`config.mk`:
```
export PLATFORM = ihp-sg13g2
export DESIGN_NAME = dsm_cfg_loader
export DESIGN_NICKNAME = d
export VERILOG_FILES = /design/src/rtl/dsm_cfg_pkg.sv /design/src/rtl/dsm_cfg_tick.sv /design/src/rtl/dsm_cfg_loader.sv
export SDC_FILE = /design/constraint.sdc
export NUM_CORES = 1
export LEC_CHECK = 0
export BUFFER_PORTS_ARGS = -buffer_cell sg13g2_buf_2
export CAP_MARGIN = 15
export CORE_AREA = 25 25 98 101
export DETAILED_ROUTE_END_ITERATION = 8
export DIE_AREA = 0 0 123 126
export HOLD_SLACK_MARGIN = 0.06
export PLACE_DENSITY = 0.85
export RECOVER_POWER = 100
export SLEW_MARGIN = 40
export SYNTH_ARGS = -nofsm -noshare
export SYNTH_HDL_FRONTEND = slang
export SYNTH_HIERARCHICAL = 1
export SYNTH_SLANG_ARGS = --single-unit
```
`constraint.sdc`:
```
create_clock -name clk -period 1.2 [get_ports clk]
set_input_delay 0.18 -clock clk [delete_from_list [all_inputs] [get_ports clk]]
set_output_delay 0.18 -clock clk [all_outputs]
set_load 0.005 [all_outputs]
```
`src/rtl/dsm_cfg_pkg.sv`:
```
// rtl/dsm_cfg_pkg.sv - shared types and constants for the DSM configuration loader
package dsm_cfg_pkg;

  // Loader sequencer states
  typedef enum logic [1:0] {
    ST_IDLE = 2'd0,
    ST_LOW  = 2'd1,
    ST_HIGH = 2'd2,
    ST_TAIL = 2'd3
  } dsm_cfg_state_t;

  // Length of the DSM serial-to-parallel input register
  localparam int DSM_WORD_W = 9;

endpackage

```
`src/rtl/dsm_cfg_tick.sv`:
```
// rtl/dsm_cfg_tick.sv - sclk half-period divider producing a one-cycle tick
module dsm_cfg_tick #(
  parameter int HALF_DIV = 2
) (
  input  logic clk,
  input  logic rst_n,
  input  logic clr,
  output logic tick
);

  localparam int CW = (HALF_DIV > 1) ? $clog2(HALF_DIV) : 1;
  localparam logic [CW-1:0] LAST = CW'(HALF_DIV - 1);

  logic [CW-1:0] cnt;

  assign tick = (cnt == LAST);

  // Count 0..HALF_DIV-1 and wrap; clr pins the phase at zero so a frame starts aligned
  always_ff @(posedge clk) begin
    if (!rst_n || clr) begin
      cnt <= '0;
    end else if (tick) begin
      cnt <= '0;
    end else begin
      cnt <= cnt + 1'b1;
    end
  end

endmodule

```
`src/rtl/dsm_cfg_loader.sv`:
```
// rtl/dsm_cfg_loader.sv - serial frame sequencer with one-word pending slot for the DSM input register
module dsm_cfg_loader
  import dsm_cfg_pkg::*;
#(
  parameter int WIDTH    = DSM_WORD_W,
  parameter int HALF_DIV = 2
) (
  input  logic             clk,
  input  logic             rst_n,
  input  logic [WIDTH-1:0] in_data,
  input  logic             in_valid,
  output logic             in_ready,
  output logic             sclk,
  output logic             sdata,
  output logic             en,
  output logic             busy,
  output logic             done
);

  localparam int BCW = (WIDTH > 1) ? $clog2(WIDTH) : 1;

  dsm_cfg_state_t   state_q, state_d;
  logic [WIDTH-1:0] shreg_q, shreg_d;
  logic [BCW-1:0]   bit_cnt_q, bit_cnt_d;
  logic             sclk_q, sclk_d;
  logic             sdata_q, sdata_d;
  logic             en_q, en_d;
  logic             done_q, done_d;
  logic [WIDTH-1:0] pend_data_q, pend_data_d;
  logic             pend_v_q, pend_v_d;
  logic             gap_q, gap_d;
  logic             accept;
  logic             start;
  logic [WIDTH-1:0] ld_word;
  logic [WIDTH-1:0] shifted;
  logic             tick;

  assign in_ready = ~pend_v_q;
  assign accept   = in_valid & ~pend_v_q;
  assign busy     = (state_q != ST_IDLE) | pend_v_q;
  assign sclk     = sclk_q;
  assign sdata    = sdata_q;
  assign en       = en_q;
  assign done     = done_q;

  // Divider runs only inside a frame; parking it in IDLE makes every frame start phase-aligned
  dsm_cfg_tick #(
    .HALF_DIV (HALF_DIV)
  ) u_tick (
    .clk   (clk),
    .rst_n (rst_n),
    .clr   (state_q == ST_IDLE),
    .tick  (tick)
  );

  // State, shift buffer, pending slot and registered serial outputs
  always_ff @(posedge clk) begin
    if (!rst_n) begin
      state_q     <= ST_IDLE;
      shreg_q     <= '0;
      bit_cnt_q   <= '0;
      sclk_q      <= 1'b0;
      sdata_q     <= 1'b0;
      en_q        <= 1'b0;
      done_q      <= 1'b0;
      pend_data_q <= '0;
      pend_v_q    <= 1'b0;
      gap_q       <= 1'b0;
    end else begin
      state_q     <= state_d;
      shreg_q     <= shreg_d;
      bit_cnt_q   <= bit_cnt_d;
      sclk_q      <= sclk_d;
      sdata_q     <= sdata_d;
      en_q        <= en_d;
      done_q      <= done_d;
      pend_data_q <= pend_data_d;
      pend_v_q    <= pend_v_d;
      gap_q       <= gap_d;
    end
  end

  // Next-state logic: frame sequencing, bit shifting and pending-slot management
  always_comb begin
    state_d     = state_q;
    shreg_d     = shreg_q;
    bit_cnt_d   = bit_cnt_q;
    sclk_d      = sclk_q;
    sdata_d     = sdata_q;
    en_d        = en_q;
    done_d      = 1'b0;
    pend_data_d = pend_data_q;
    pend_v_d    = pend_v_q;
    gap_d       = gap_q;
    start       = 1'b0;
    ld_word     = in_data;
    shifted     = shreg_q << 1;

    // Any accept outside IDLE (including the TAIL exit edge) parks the word in the slot
    if (state_q != ST_IDLE && accept) begin
      pend_data_d = in_data;
      pend_v_d    = 1'b1;
    end

    case (state_q)
      ST_IDLE: begin
        if (gap_q) begin
          gap_d = 1'b0;
        end else if (pend_v_q) begin
          start    = 1'b1;
          ld_word  = pend_data_q;
          pend_v_d = 1'b0;
        end else if (accept) begin
          start = 1'b1;
        end
      end
      ST_LOW: begin
        if (tick) begin
          sclk_d  = 1'b1;
          state_d = ST_HIGH;
        end
      end
      ST_HIGH: begin
        if (tick) begin
          sclk_d = 1'b0;
          if (bit_cnt_q == '0) begin
            state_d = ST_TAIL;
          end else begin
            shreg_d   = shifted;
            bit_cnt_d = bit_cnt_q - 1'b1;
            sdata_d   = shifted[WIDTH-1];
            state_d   = ST_LOW;
          end
        end
      end
      ST_TAIL: begin
        if (tick) begin
          en_d    = 1'b0;
          done_d  = 1'b1;
          state_d = ST_IDLE;
          gap_d   = pend_v_d;
        end
      end
      default: state_d = ST_IDLE;
    endcase

    // Frame launch: MSB presented with sclk low so it is settled before the first rising edge
    if (start) begin
      shreg_d   = ld_word;
      bit_cnt_d = BCW'(WIDTH - 1);
      en_d      = 1'b1;
      sdata_d   = ld_word[WIDTH-1];
      sclk_d    = 1'b0;
      state_d   = ST_LOW;
    end
  end

endmodule
```
==> results of run 1 <==
[routing by layer]
layer / share of wire / routed length, um / vias to the layer above / GRT usage
Metal5: 0 / 0 / - / 0
Metal2: 0.55 / 2780 / 601 / 0.122
Metal1: - / - / 744 / -
Metal3: 0.42 / 2100 / 27 / 0.0712
Metal4: 0.028 / 139 / 0 / 0.00359
[synthesized netlist by cell type (3+ instances only)]
| cell type | count | area share |
|---|---|---|
| a21o_1 | 9 | 0.040 |
| a21oi_1 | 27 | 0.086 |
| and2_1 | 3 | 0.0096 |
| buf_1 | 8 | 0.020 |
| dfrbpq_1 | 30 | 0.52 |
| inv_1 | 4 | 0.0077 |
| nand2_1 | 15 | 0.038 |
| nand2b_1 | 10 | 0.032 |
| nand3_1 | 11 | 0.035 |
| nor2_1 | 8 | 0.020 |
| o21ai_1 | 28 | 0.089 |
| or2_1 | 3 | 0.0096 |
[power groups by stage]
stage | clock, mW | sequential [mW] | combinational, mW
after floorplan | 0 | 1.46 | 0.166
after global placement | 0 | 1.46 | 0.245
after detailed placement | 0 | 1.47 | 0.253
after CTS | 0.528 | 1.45 | 0.256
after global routing | 0.576 | 1.46 | 0.290
final | 0.515 | 1.45 | 0.260
[worst paths after layout]
check	depth (start not counted)	end	slack (ns)	start
setup reg to reg	7	pend_data_q[6]	0.08	state_q[1]
hold reg to reg	2	shreg_q[6]	0.30	shreg_q[6]
setup / recovery	7	pend_data_q[6]	0.08	state_q[1]
hold / removal	3	pend_data_q[3]	0.14	in_data[3]
[cell families (layout without fill, tap and decap cells)]
family                    count (synthesis)  after routing  share of synthesized area
other                                     2             30                    0.00511
xor gates and xnor gates                  1              1                    0.00511
buffers and inverters                    17             58                     0.0505
muxes                                     2              2                     0.0128
and+or+nand+nor                          59             59                      0.185
DFF                                      30             30                      0.518
AOI/OAI and AO/OA                        66             66                      0.224
[tightest hold or removal path: stages]
cell     delay, ns
buf_2         0.06
nand2_1       0.03
a21oi_1       0.05
[state kept, by name (all words and copies together), names as in the netlist, 2 cells and up]
| register | cells |
|---|---|
| bit_cnt_q | 4 |
| pend_data_q | 9 |
| shreg_q | 8 |
| state_q | 2 |
[cell usage in the layout, fill, tap and decap left out, drive strengths merged, types with 8 or more instances in the layout]
cell    instances
buf            51
dfrbpq         30
tiehi          30
o21ai          28
a21oi          27
nand2          16
nand3          11
nand2b         10
a21o            9
nor2            8
[layout make-up]
type                            instances  area (um^2)  share of cell area
Inverter                                5         29.0             0.00848
Clock buffer                            9          131              0.0382
Clock inverter                          2         10.9             0.00318
Tie cell                               30          218              0.0636
Multi-Input combinational cell        128         1210               0.354
Sequential cell                        30         1470               0.429
Timing Repair Buffer                   42          352               0.103
[what timing repair did]
item / 4_1_cts / 5_1_grt
setup buffers: 0 / 2
resized for setup: 0 / 1
endpoints found under the setup margin: 0 / 1
==> summary.md, run 1 <==
| Metric | Value |
|---|---|
| Clk pwr share | 0.231 |
| Kind of critical path | flip-flop to flip-flop |
| CTS tree | built |
| Fin util | 0.657 |
| First-pass GRT wire length | 8.13 mm |
| Post-route cell area | 3420 um^2 |
| Achievable clock frequency | 895 MHz |
| Vias per Instance | 5.58 |
| Largest net degree at the start of global routing | 9 |
| Switching power total | 0.408 mW |
| Clock buffer count from CTS | 9 |
| Final GP Congestion | 0.462 |
| Worst path bufs/invs | 4 |
| Via count | 1,372 |
| RSZ-0062 raised after global routing | no |
| Synthesized netlist cell count | 177 |
| Final setup viols | 0 |
| Fillers | 274 |
| Synth warn | 4 |
| Core area | 5210 um^2 |
| Site Rows | 19 |
| Clock skew | 0.00499 ns |
| Pwr Density | 651 nW/um^2 |
| Residual DRC | 0 |
| Post-CTS Hold Buffers | 0 |
| Total grt overflow | 0 |
| Fin crit period | 1.12 ns |
| Peak supply drop | 7.83 mV |
| TAP cells | 0 |
| Rel. slew slack | 0.889 |
| CTS sink count | 30 |
| Primary FF master, synth | dfrbpq_1 |
| Pre-CTS setup slack | 0.176 ns |
| Antenna Cells | 0 |
| Setup TNS | 0 ns |
| Worst path cell trace | buf_1 -> nor2_2 -> buf_4 -> buf_1 -> buf_1 -> o21ai_1 -> a21oi_1 |
| Clock slew at reported path FFs | 0.04 ns |
| Worst setup margin | 0.0830 ns |
| Post-DP HPWL | 3.92 mm |
| Root Driver | buf_4 |
| Initial antenna violation count | 0 |
| Seq pwr share | 0.652 |
| Worst-Margin Slew | 0.278 ns |
| Initial Util | 0.545 |
| Hold Slack | 0.140 ns |
| Startpoint types | flip-flop |
| WL per Instance | 20.4 um |
| Drt initial violations | 97 |
| Wirelength, routed | 5.03 mm |
| Design Power | 2.23 mW |
| Port Buffers | 17 |
| Area of the mapped netlist | 2840 um^2 |
| Max incr delay on CP | 0.20 ns |
| Run status | finished, final reports clean |
| Count of state elements after synthesis | 30 |
| Final Hold Viols | 0 |
| Sw Share | 0.183 |
| Max-slew violation total from the final report | 0 |
| Max-fanout violation count | 0 |
| Syn Area/Cell | 16.0 um^2 |
| Share of cells above drive strength 1 | 0.114 |
| ANT nets after route | 0 |
| Max_cap viols | 0 |
| Arrival @ worst endpoint | 1.21 ns |
| Crit path max fanout | 8 |
| Leakage | 126 nW |
| CTS H-tree depth | 3 |
| CP most frequent cell | buf_1 |
| Clock buffer depth | 2 |
| Combinational group share of total power | 0.117 |
| Cell variety after synth | 27 |
| Synth-to-Final Area Change | 20.5% |
| Hold WC Path Type | input port to flip-flop |
| Worst-Skew Late Latency | 0.22 ns |
| Cells after DPL | 233 |
| Internal | 1.82 mW |
| Fin cells | 246 |
| Final nets | 258 |
| Slowest-stage cell, CP | dfrbpq_1 |
| Die ar. | 15,500 um^2 |
| Sequential cell area fraction in the yosys report | 0.518 |
| Post-DP Area | 3270 um^2 |
| Worst setup EP type | flip-flop |
| I/O pin count | 18 |
| TritonRoute pass-1 iters | 4 |
| Gr usage total | 0.0474 |
| Die X-Extent | 123 um |
| Die height | 126 um |
| Crit share post-route | 0.931 |
| CP required | 1.29 ns |
| Crit path max-delay family | buffers and inverters |
| Vias in the first global route | 1,387 |
(Power assumes the default switching activity.)
==> run 2: changes to the inputs <==
- CORE_AREA: 25 25 98 101 -> 17 17 90 93
- DIE_AREA: 0 0 123 126 -> 0 0 107 110
- PLACE_DENSITY: 0.85 -> 0.74
==> summary.md, run 2 (synthesis gave the netlist of run 1 again) <==
| Metric | Value |
|---|---|
| Max-fanout violation count | 0 (unchanged) |
| Arrival @ worst endpoint | 1.16 ns (-0.05 ns) |
| Clock buffer depth | 2 (unchanged) |
| Total grt overflow | 0 (unchanged) |
| Setup TNS | 0 ns (unchanged) |
| Kind of critical path | flip-flop to flip-flop |
| Worst-Margin Slew | 0.324 ns (+0.0454 ns) |
| Fin crit period | 1.08 ns (-0.0322 ns) |
| Peak supply drop | 3.45 mV (-56%) |
| Post CTS Setup Buffer Count | 0 (unchanged) |
| Wirelength, routed | 4.85 mm (-3.6%) |
| Run status | finished, final reports clean |
| WL per Instance | 20.0 um (-2.0%) |
| Antenna Cells | 0 (unchanged) |
| Worst-Skew Late Latency | 0.22 ns (about the same) |
| Die ar. | 11,800 um^2 (-24%) |
| Die X-Extent | 107 um (-13%) |
| Via count | 1,382 (+0.73%) |
| Max_cap viols | 0 (unchanged) |
| Final GP Congestion | 0.507 (+9.8%) |
| Top flop regs | pend_data_q (9), shreg_q (8), bit_cnt_q (4) |
| Achievable clock frequency | 922 MHz (+3.0%) |
| Worst setup EP type | flip-flop |
| Vias per Instance | 5.71 (+2.4%) |
| Synth-to-Final Area Change | 19.3% |
| Clock slew at reported path FFs | 0.04 ns (about the same) |
| Most frequent cells in the layout | 30 x dfrbpq_1, 30 x tiehi, 28 x o21ai_1 |
| I/O pin count | 18 (unchanged) |
| CP required | 1.28 ns (about the same) |
| Core area | 5210 um^2 (unchanged) |
| Crit share post-route | 0.904 (-0.0269) |
| Largest Register | pend_data_q |
| Rel. slew slack | 0.871 (-0.0181) |
| CTS H-tree depth | 3 (unchanged) |
| Hold WC Path Type | input port to flip-flop |
| TritonRoute pass-1 iters | 4 (unchanged) |
| Fin util | 0.651 (-0.00662) |
| Clock buffer count from CTS | 9 (unchanged) |
| Largest net degree at the start of global routing | 9 (unchanged) |
| Number of flip-flops in the largest register | 9 (unchanged) |
| Gr usage total | 0.0646 (+0.0172) |
| Leakage | 126 nW (+0.39%) |
| Root Driver | buf_4 |
| Final Hold Viols | 0 (unchanged) |
| Share of cells above drive strength 1 | 0.107 (-0.00638) |
| Residual DRC | 0 (unchanged) |
| First-pass GRT wire length | 8.36 mm (+2.8%) |
| Max-slew violation total from the final report | 0 (unchanged) |
| Clock skew | 0.00486 ns (-0.000131 ns) |
| ANT nets after route | 0 (unchanged) |
| Fillers | 287 (+4.7%) |
| Drt initial violations | 59 (-39%) |
| Final nets | 254 (-1.6%) |
| Post-CTS Hold Buffers | 0 (unchanged) |
| TAP cells | 0 (unchanged) |
| RSZ-0062 raised after global routing | no |
| Pwr Density | 652 nW/um^2 (+0.23%) |
| Startpoint types | flip-flop |
| CTS sink count | 30 (unchanged) |
| Final setup viols | 0 (unchanged) |
| Site Rows | 19 (unchanged) |
| Crit path max fanout | 8 (unchanged) |
| Post-DP HPWL | 3.66 mm (-6.6%) |
| Vias in the first global route | 1,446 (+4.3%) |
| Initial Util | 0.545 (unchanged) |
| Die height | 110 um (-13%) |
| Port Buffers | 17 (unchanged) |
| CTS tree | built |
| Initial antenna violation count | 0 (unchanged) |
==> run 2: cell types whose count changed in the layout (fill, tap and decap cells not counted), sizes merged <==
cell and delta:
buf -4
==> run 2: final timing paths <==
| path | start | endpoint | slack (ns) | cells past startpoint |
|---|---|---|---|---|
| setup / recovery | state_q[0] | shreg_q[2] | 0.12 | 5 |
| hold / removal | rst_n | u_tick/tick | 0.14 | 3 |
| setup reg to reg | state_q[0] | shreg_q[2] | 0.12 | 5 |
| hold reg to reg | sdata | sdata | 0.29 | 2 |
==> run 2: what timing repair did <==
item	CTS	global route
setup endpoints to repair	0	1
endpoints found under the hold margin	0	0
gates resized for setup	0	1
==> run 2: layer usage <==
| metal | vias to the layer above | GRT usage | wire length [um] |
|---|---|---|---|
| Metal4 | 0 | 0 | 122 |
| Metal2 | 613 | 0.164 | 2570 |
| Metal1 | 739 | - | - |
| Metal3 | 30 | 0.100 | 2150 |
| Metal5 | - | 0 | 0 |
==> run 2: metrics by stage <==
stage / setup slack [ns] / hold WS [ns] / cells / instance area (um^2) / total power, mW
final: 0.115 / 0.138 / 242 / 3390 / 2.21
after CTS: 0.114 / 0.132 / 242 / 3400 / 2.23
after global placement: 0.172 / 0.282 / 231 / 3260 / 1.71
after global routing: 0.00380 / 0.123 / 242 / 3390 / 2.31
after floorplan: 0.143 / 0.263 / 205 / 3040 / 1.63
after detailed placement: 0.148 / 0.280 / 231 / 3260 / 1.72
==> run 2: area by class of cell <==
cell class              count  area (um^2)  area share
clock buffers               9          131      0.0386
inverters                   5         29.0     0.00857
repair buffers             38          314      0.0927
clock inverters             2         10.9     0.00321
flip-flops and latches     30         1470       0.434
tie cells                  30          218      0.0643
multi-input cells         128         1220       0.359
==> run 2: power by group <==
part	total, mW	internal (mW)	switching, mW
clock	0.508	0.278	0.230
sequential	1.45	1.43	0.0243
combinational	0.247	0.103	0.144
==> run 2: worst max-delay path: stages (launching register included) <==
cell and delay (ns):
dfrbpq_1 0.21, buf_1 0.13, nand3b_1 0.13, or2_1 0.15
a21o_1 0.20, o21ai_1 0.13
==> run 3: changes to the inputs <==
- BUFFER_PORTS_ARGS: -buffer_cell sg13g2_buf_2 -> unset
- DONT_BUFFER_PORTS: unset -> 1
- PLACE_DENSITY: 0.74 -> 0.7
==> summary.md, run 3 (synthesis gave the netlist of run 1 again) <==
| Metric | Value |
|---|---|
| Wirelength, routed | 4.77 mm (-1.7%) |
| Max-fanout violation count | 0 (unchanged) |
| Fin crit period | 1.06 ns (-0.0254 ns) |
| Seq pwr share | 0.666 (+0.008) |
| Worst setup margin | 0.141 ns (+0.0254 ns) |
| Arrival @ worst endpoint | 1.14 ns (-0.02 ns) |
| Slowest-stage cell, CP | a21o_1 |
| CP required | 1.28 ns (about the same) |
| Initial antenna violation count | 0 (unchanged) |
| Achievable clock frequency | 944 MHz (+2.4%) |
| CTS sink count | 30 (unchanged) |
| Total grt overflow | 0 (unchanged) |
| Most frequent cells in the layout | 30 x dfrbpq_1, 30 x tiehi, 28 x o21ai_1 |
| Peak supply drop | 5.42 mV (+57%) |
| Kind of critical path | flip-flop to flip-flop |
| Post-DP HPWL | 3.58 mm (-2.3%) |
| Post-DP Area | 3070 um^2 (-6.0%) |
| Top flop regs | pend_data_q (9), shreg_q (8), bit_cnt_q (4) |
| Startpoint types | flip-flop |
| Number of flip-flops in the largest register | 9 (unchanged) |
| Crit path max fanout | 8 (unchanged) |
| WL per Instance | 20.9 um (+4.4%) |
| ANT nets after route | 0 (unchanged) |
| Sw Share | 0.177 (-0.00297) |
| Die X-Extent | 107 um (unchanged) |
| Final setup viols | 0 (unchanged) |
| Die height | 110 um (unchanged) |
| Metal4 wire len | 84 um (-31%) |
| Combinational group share of total power | 0.101 (-0.011) |
| Leakage | 131 nW (+3.4%) |
| Residual DRC | 0 (unchanged) |
| Port Buffers | 0 (-17) |
| Switching power total | 0.387 mW (-2.8%) |
| Max incr delay on CP | 0.23 ns (+0.02 ns) |
| Vias per Instance | 5.79 (+1.3%) |
| Worst-Skew Late Latency | 0.22 ns (about the same) |
| Post-route cell area | 3290 um^2 (-3.0%) |
| Drt initial violations | 81 (+37%) |
| Site Rows | 19 (unchanged) |
| Final nets | 240 (-5.5%) |
| Clock skew | 0.00606 ns (+0.00120 ns) |
| Pwr Density | 665 nW/um^2 (+1.9%) |
| Clock buffer depth | 2 (unchanged) |
| Synth-to-Final Area Change | 15.7% |
| Final Hold Viols | 0 (unchanged) |
| Antenna Cells | 0 (unchanged) |
| Worst setup EP type | flip-flop |
| Initial Util | 0.545 (unchanged) |
| Core area | 5210 um^2 (unchanged) |
| Metal4 usage in global routing | 0 (unchanged) |
| Clock buffer count from CTS | 9 (unchanged) |
| Cells after DPL | 212 (-8.2%) |
| Final GP Congestion | 0.482 (-5.1%) |
| Pre-CTS setup slack | 0.168 ns (+0.0205 ns) |
| Wl on Metal2 | 2.55 mm (-0.78%) |
| Fin cells | 228 (-5.8%) |
| CTS H-tree depth | 3 (unchanged) |
| Max-slew violation total from the final report | 0 (unchanged) |
| Setup TNS | 0 ns (unchanged) |
| Rel. slew slack | 0.868 (-0.00321) |
| Crit path max-delay family | simple AND/OR/NAND/NOR gates |
| Max_cap viols | 0 (unchanged) |
| Metal3 WL | 2.13 mm (-0.93%) |
| Largest net degree at the start of global routing | 9 (unchanged) |
| Clk pwr share | 0.233 (+0.003) |
| Worst path cell trace | nor3_2 -> nand2_1 -> a21o_1 -> o21ai_1 |
| Internal | 1.80 mW (-0.76%) |
| Run status | finished, final reports clean |
| Worst-Margin Slew | 0.332 ns (+0.00805 ns) |
| TAP cells | 0 (unchanged) |
| Die ar. | 11,800 um^2 (unchanged) |
| Hold WC Path Type | input port to flip-flop |
| Share of cells above drive strength 1 | 0.0526 (-0.0548) |
| Root Driver | buf_4 |
| GR peak layer | Metal2 |
| CTS tree | built |
| Via count | 1,319 (-4.6%) |
| Gr usage total | 0.0624 (-0.00221) |
| RSZ-0062 raised after global routing | no |
| Metal2 Use GR | 0.151 (-0.0134) |
| TritonRoute pass-1 iters | 4 (unchanged) |
| Crit share post-route | 0.883 (-0.0212) |
| Clock slew at reported path FFs | 0.04 ns (about the same) |
| Largest Register | pend_data_q |
| GR Util Metal3 | 0.103 (+0.00286) |
| First-pass GRT wire length | 7.84 mm (-6.2%) |
| Vias in the first global route | 1,368 (-5.4%) |
| Worst path bufs/invs | 0 (-1) |
| Fin util | 0.631 (-0.0195) |
| I/O pin count | 18 (unchanged) |
## run 3: changes by cell type in the layout (fill, tap and decap cells not counted)
cell / before / now
nand2_2: 1 / 0
nor3_1: 2 / 1
nor4_2: 1 / 0
nor3_2: 1 / 2
dlygate4sd3_1: 0 / 5
buf_8: 1 / 0
nor4_1: 1 / 2
buf_1: 25 / 19
nand2_1: 15 / 16
buf_2: 12 / 0
## run 3: cell type report
| cell class | instances | area, um^2 |
|---|---|---|
| fill | 289 | 1920 |
| sequential | 30 | 1470 |
| multi-input combinational | 128 | 1210 |
| timing repair buffer | 24 | 220 |
| tie | 30 | 218 |
| clock buffer | 9 | 131 |
| inverter | 5 | 29.0 |
| clock inverter | 2 | 10.9 |
## run 3: per-layer routing
layer / vias to the layer above / part of all wire
Metal5: - / 0
Metal1: 716 / -
Metal4: 0 / 0.018
Metal2: 584 / 0.54
Metal3: 19 / 0.45
## run 3: power by group through the flow
stage	sequential (mW)	combinational, mW	clock, mW
2_1_floorplan	1.46	0.166	0
3_3_place_gp	1.47	0.204	0
3_5_place_dp	1.47	0.209	0
4_1_cts	1.46	0.217	0.520
5_1_grt	1.46	0.252	0.563
6_report	1.46	0.221	0.508
## run 3: per-stage QoR
stage / hold WS [ns] / power (mW)
6_report: 0.0705 / 2.18
3_5_place_dp: 0.269 / 1.68
2_1_floorplan: 0.263 / 1.63
5_1_grt: 0.0625 / 2.27
4_1_cts: 0.0622 / 2.19
3_3_place_gp: 0.267 / 1.67
## run 3: repair_timing
action	4_1_cts	5_1_grt
hold endpoints to repair	4	2
hold buffers	3	2
resized for setup	0	0
setup buffers	0	0
## run 3: final timing paths
check,from,end,slack [ns],cells past startpoint
worst max-delay path,state_q[0],shreg_q[5],0.14,4
worst min register to register,shreg_q[2],shreg_q[2],0.30,2
worst min-delay path,in_data[0],pend_data_q[0],0.07,2
worst max register to register,state_q[0],shreg_q[5],0.14,4
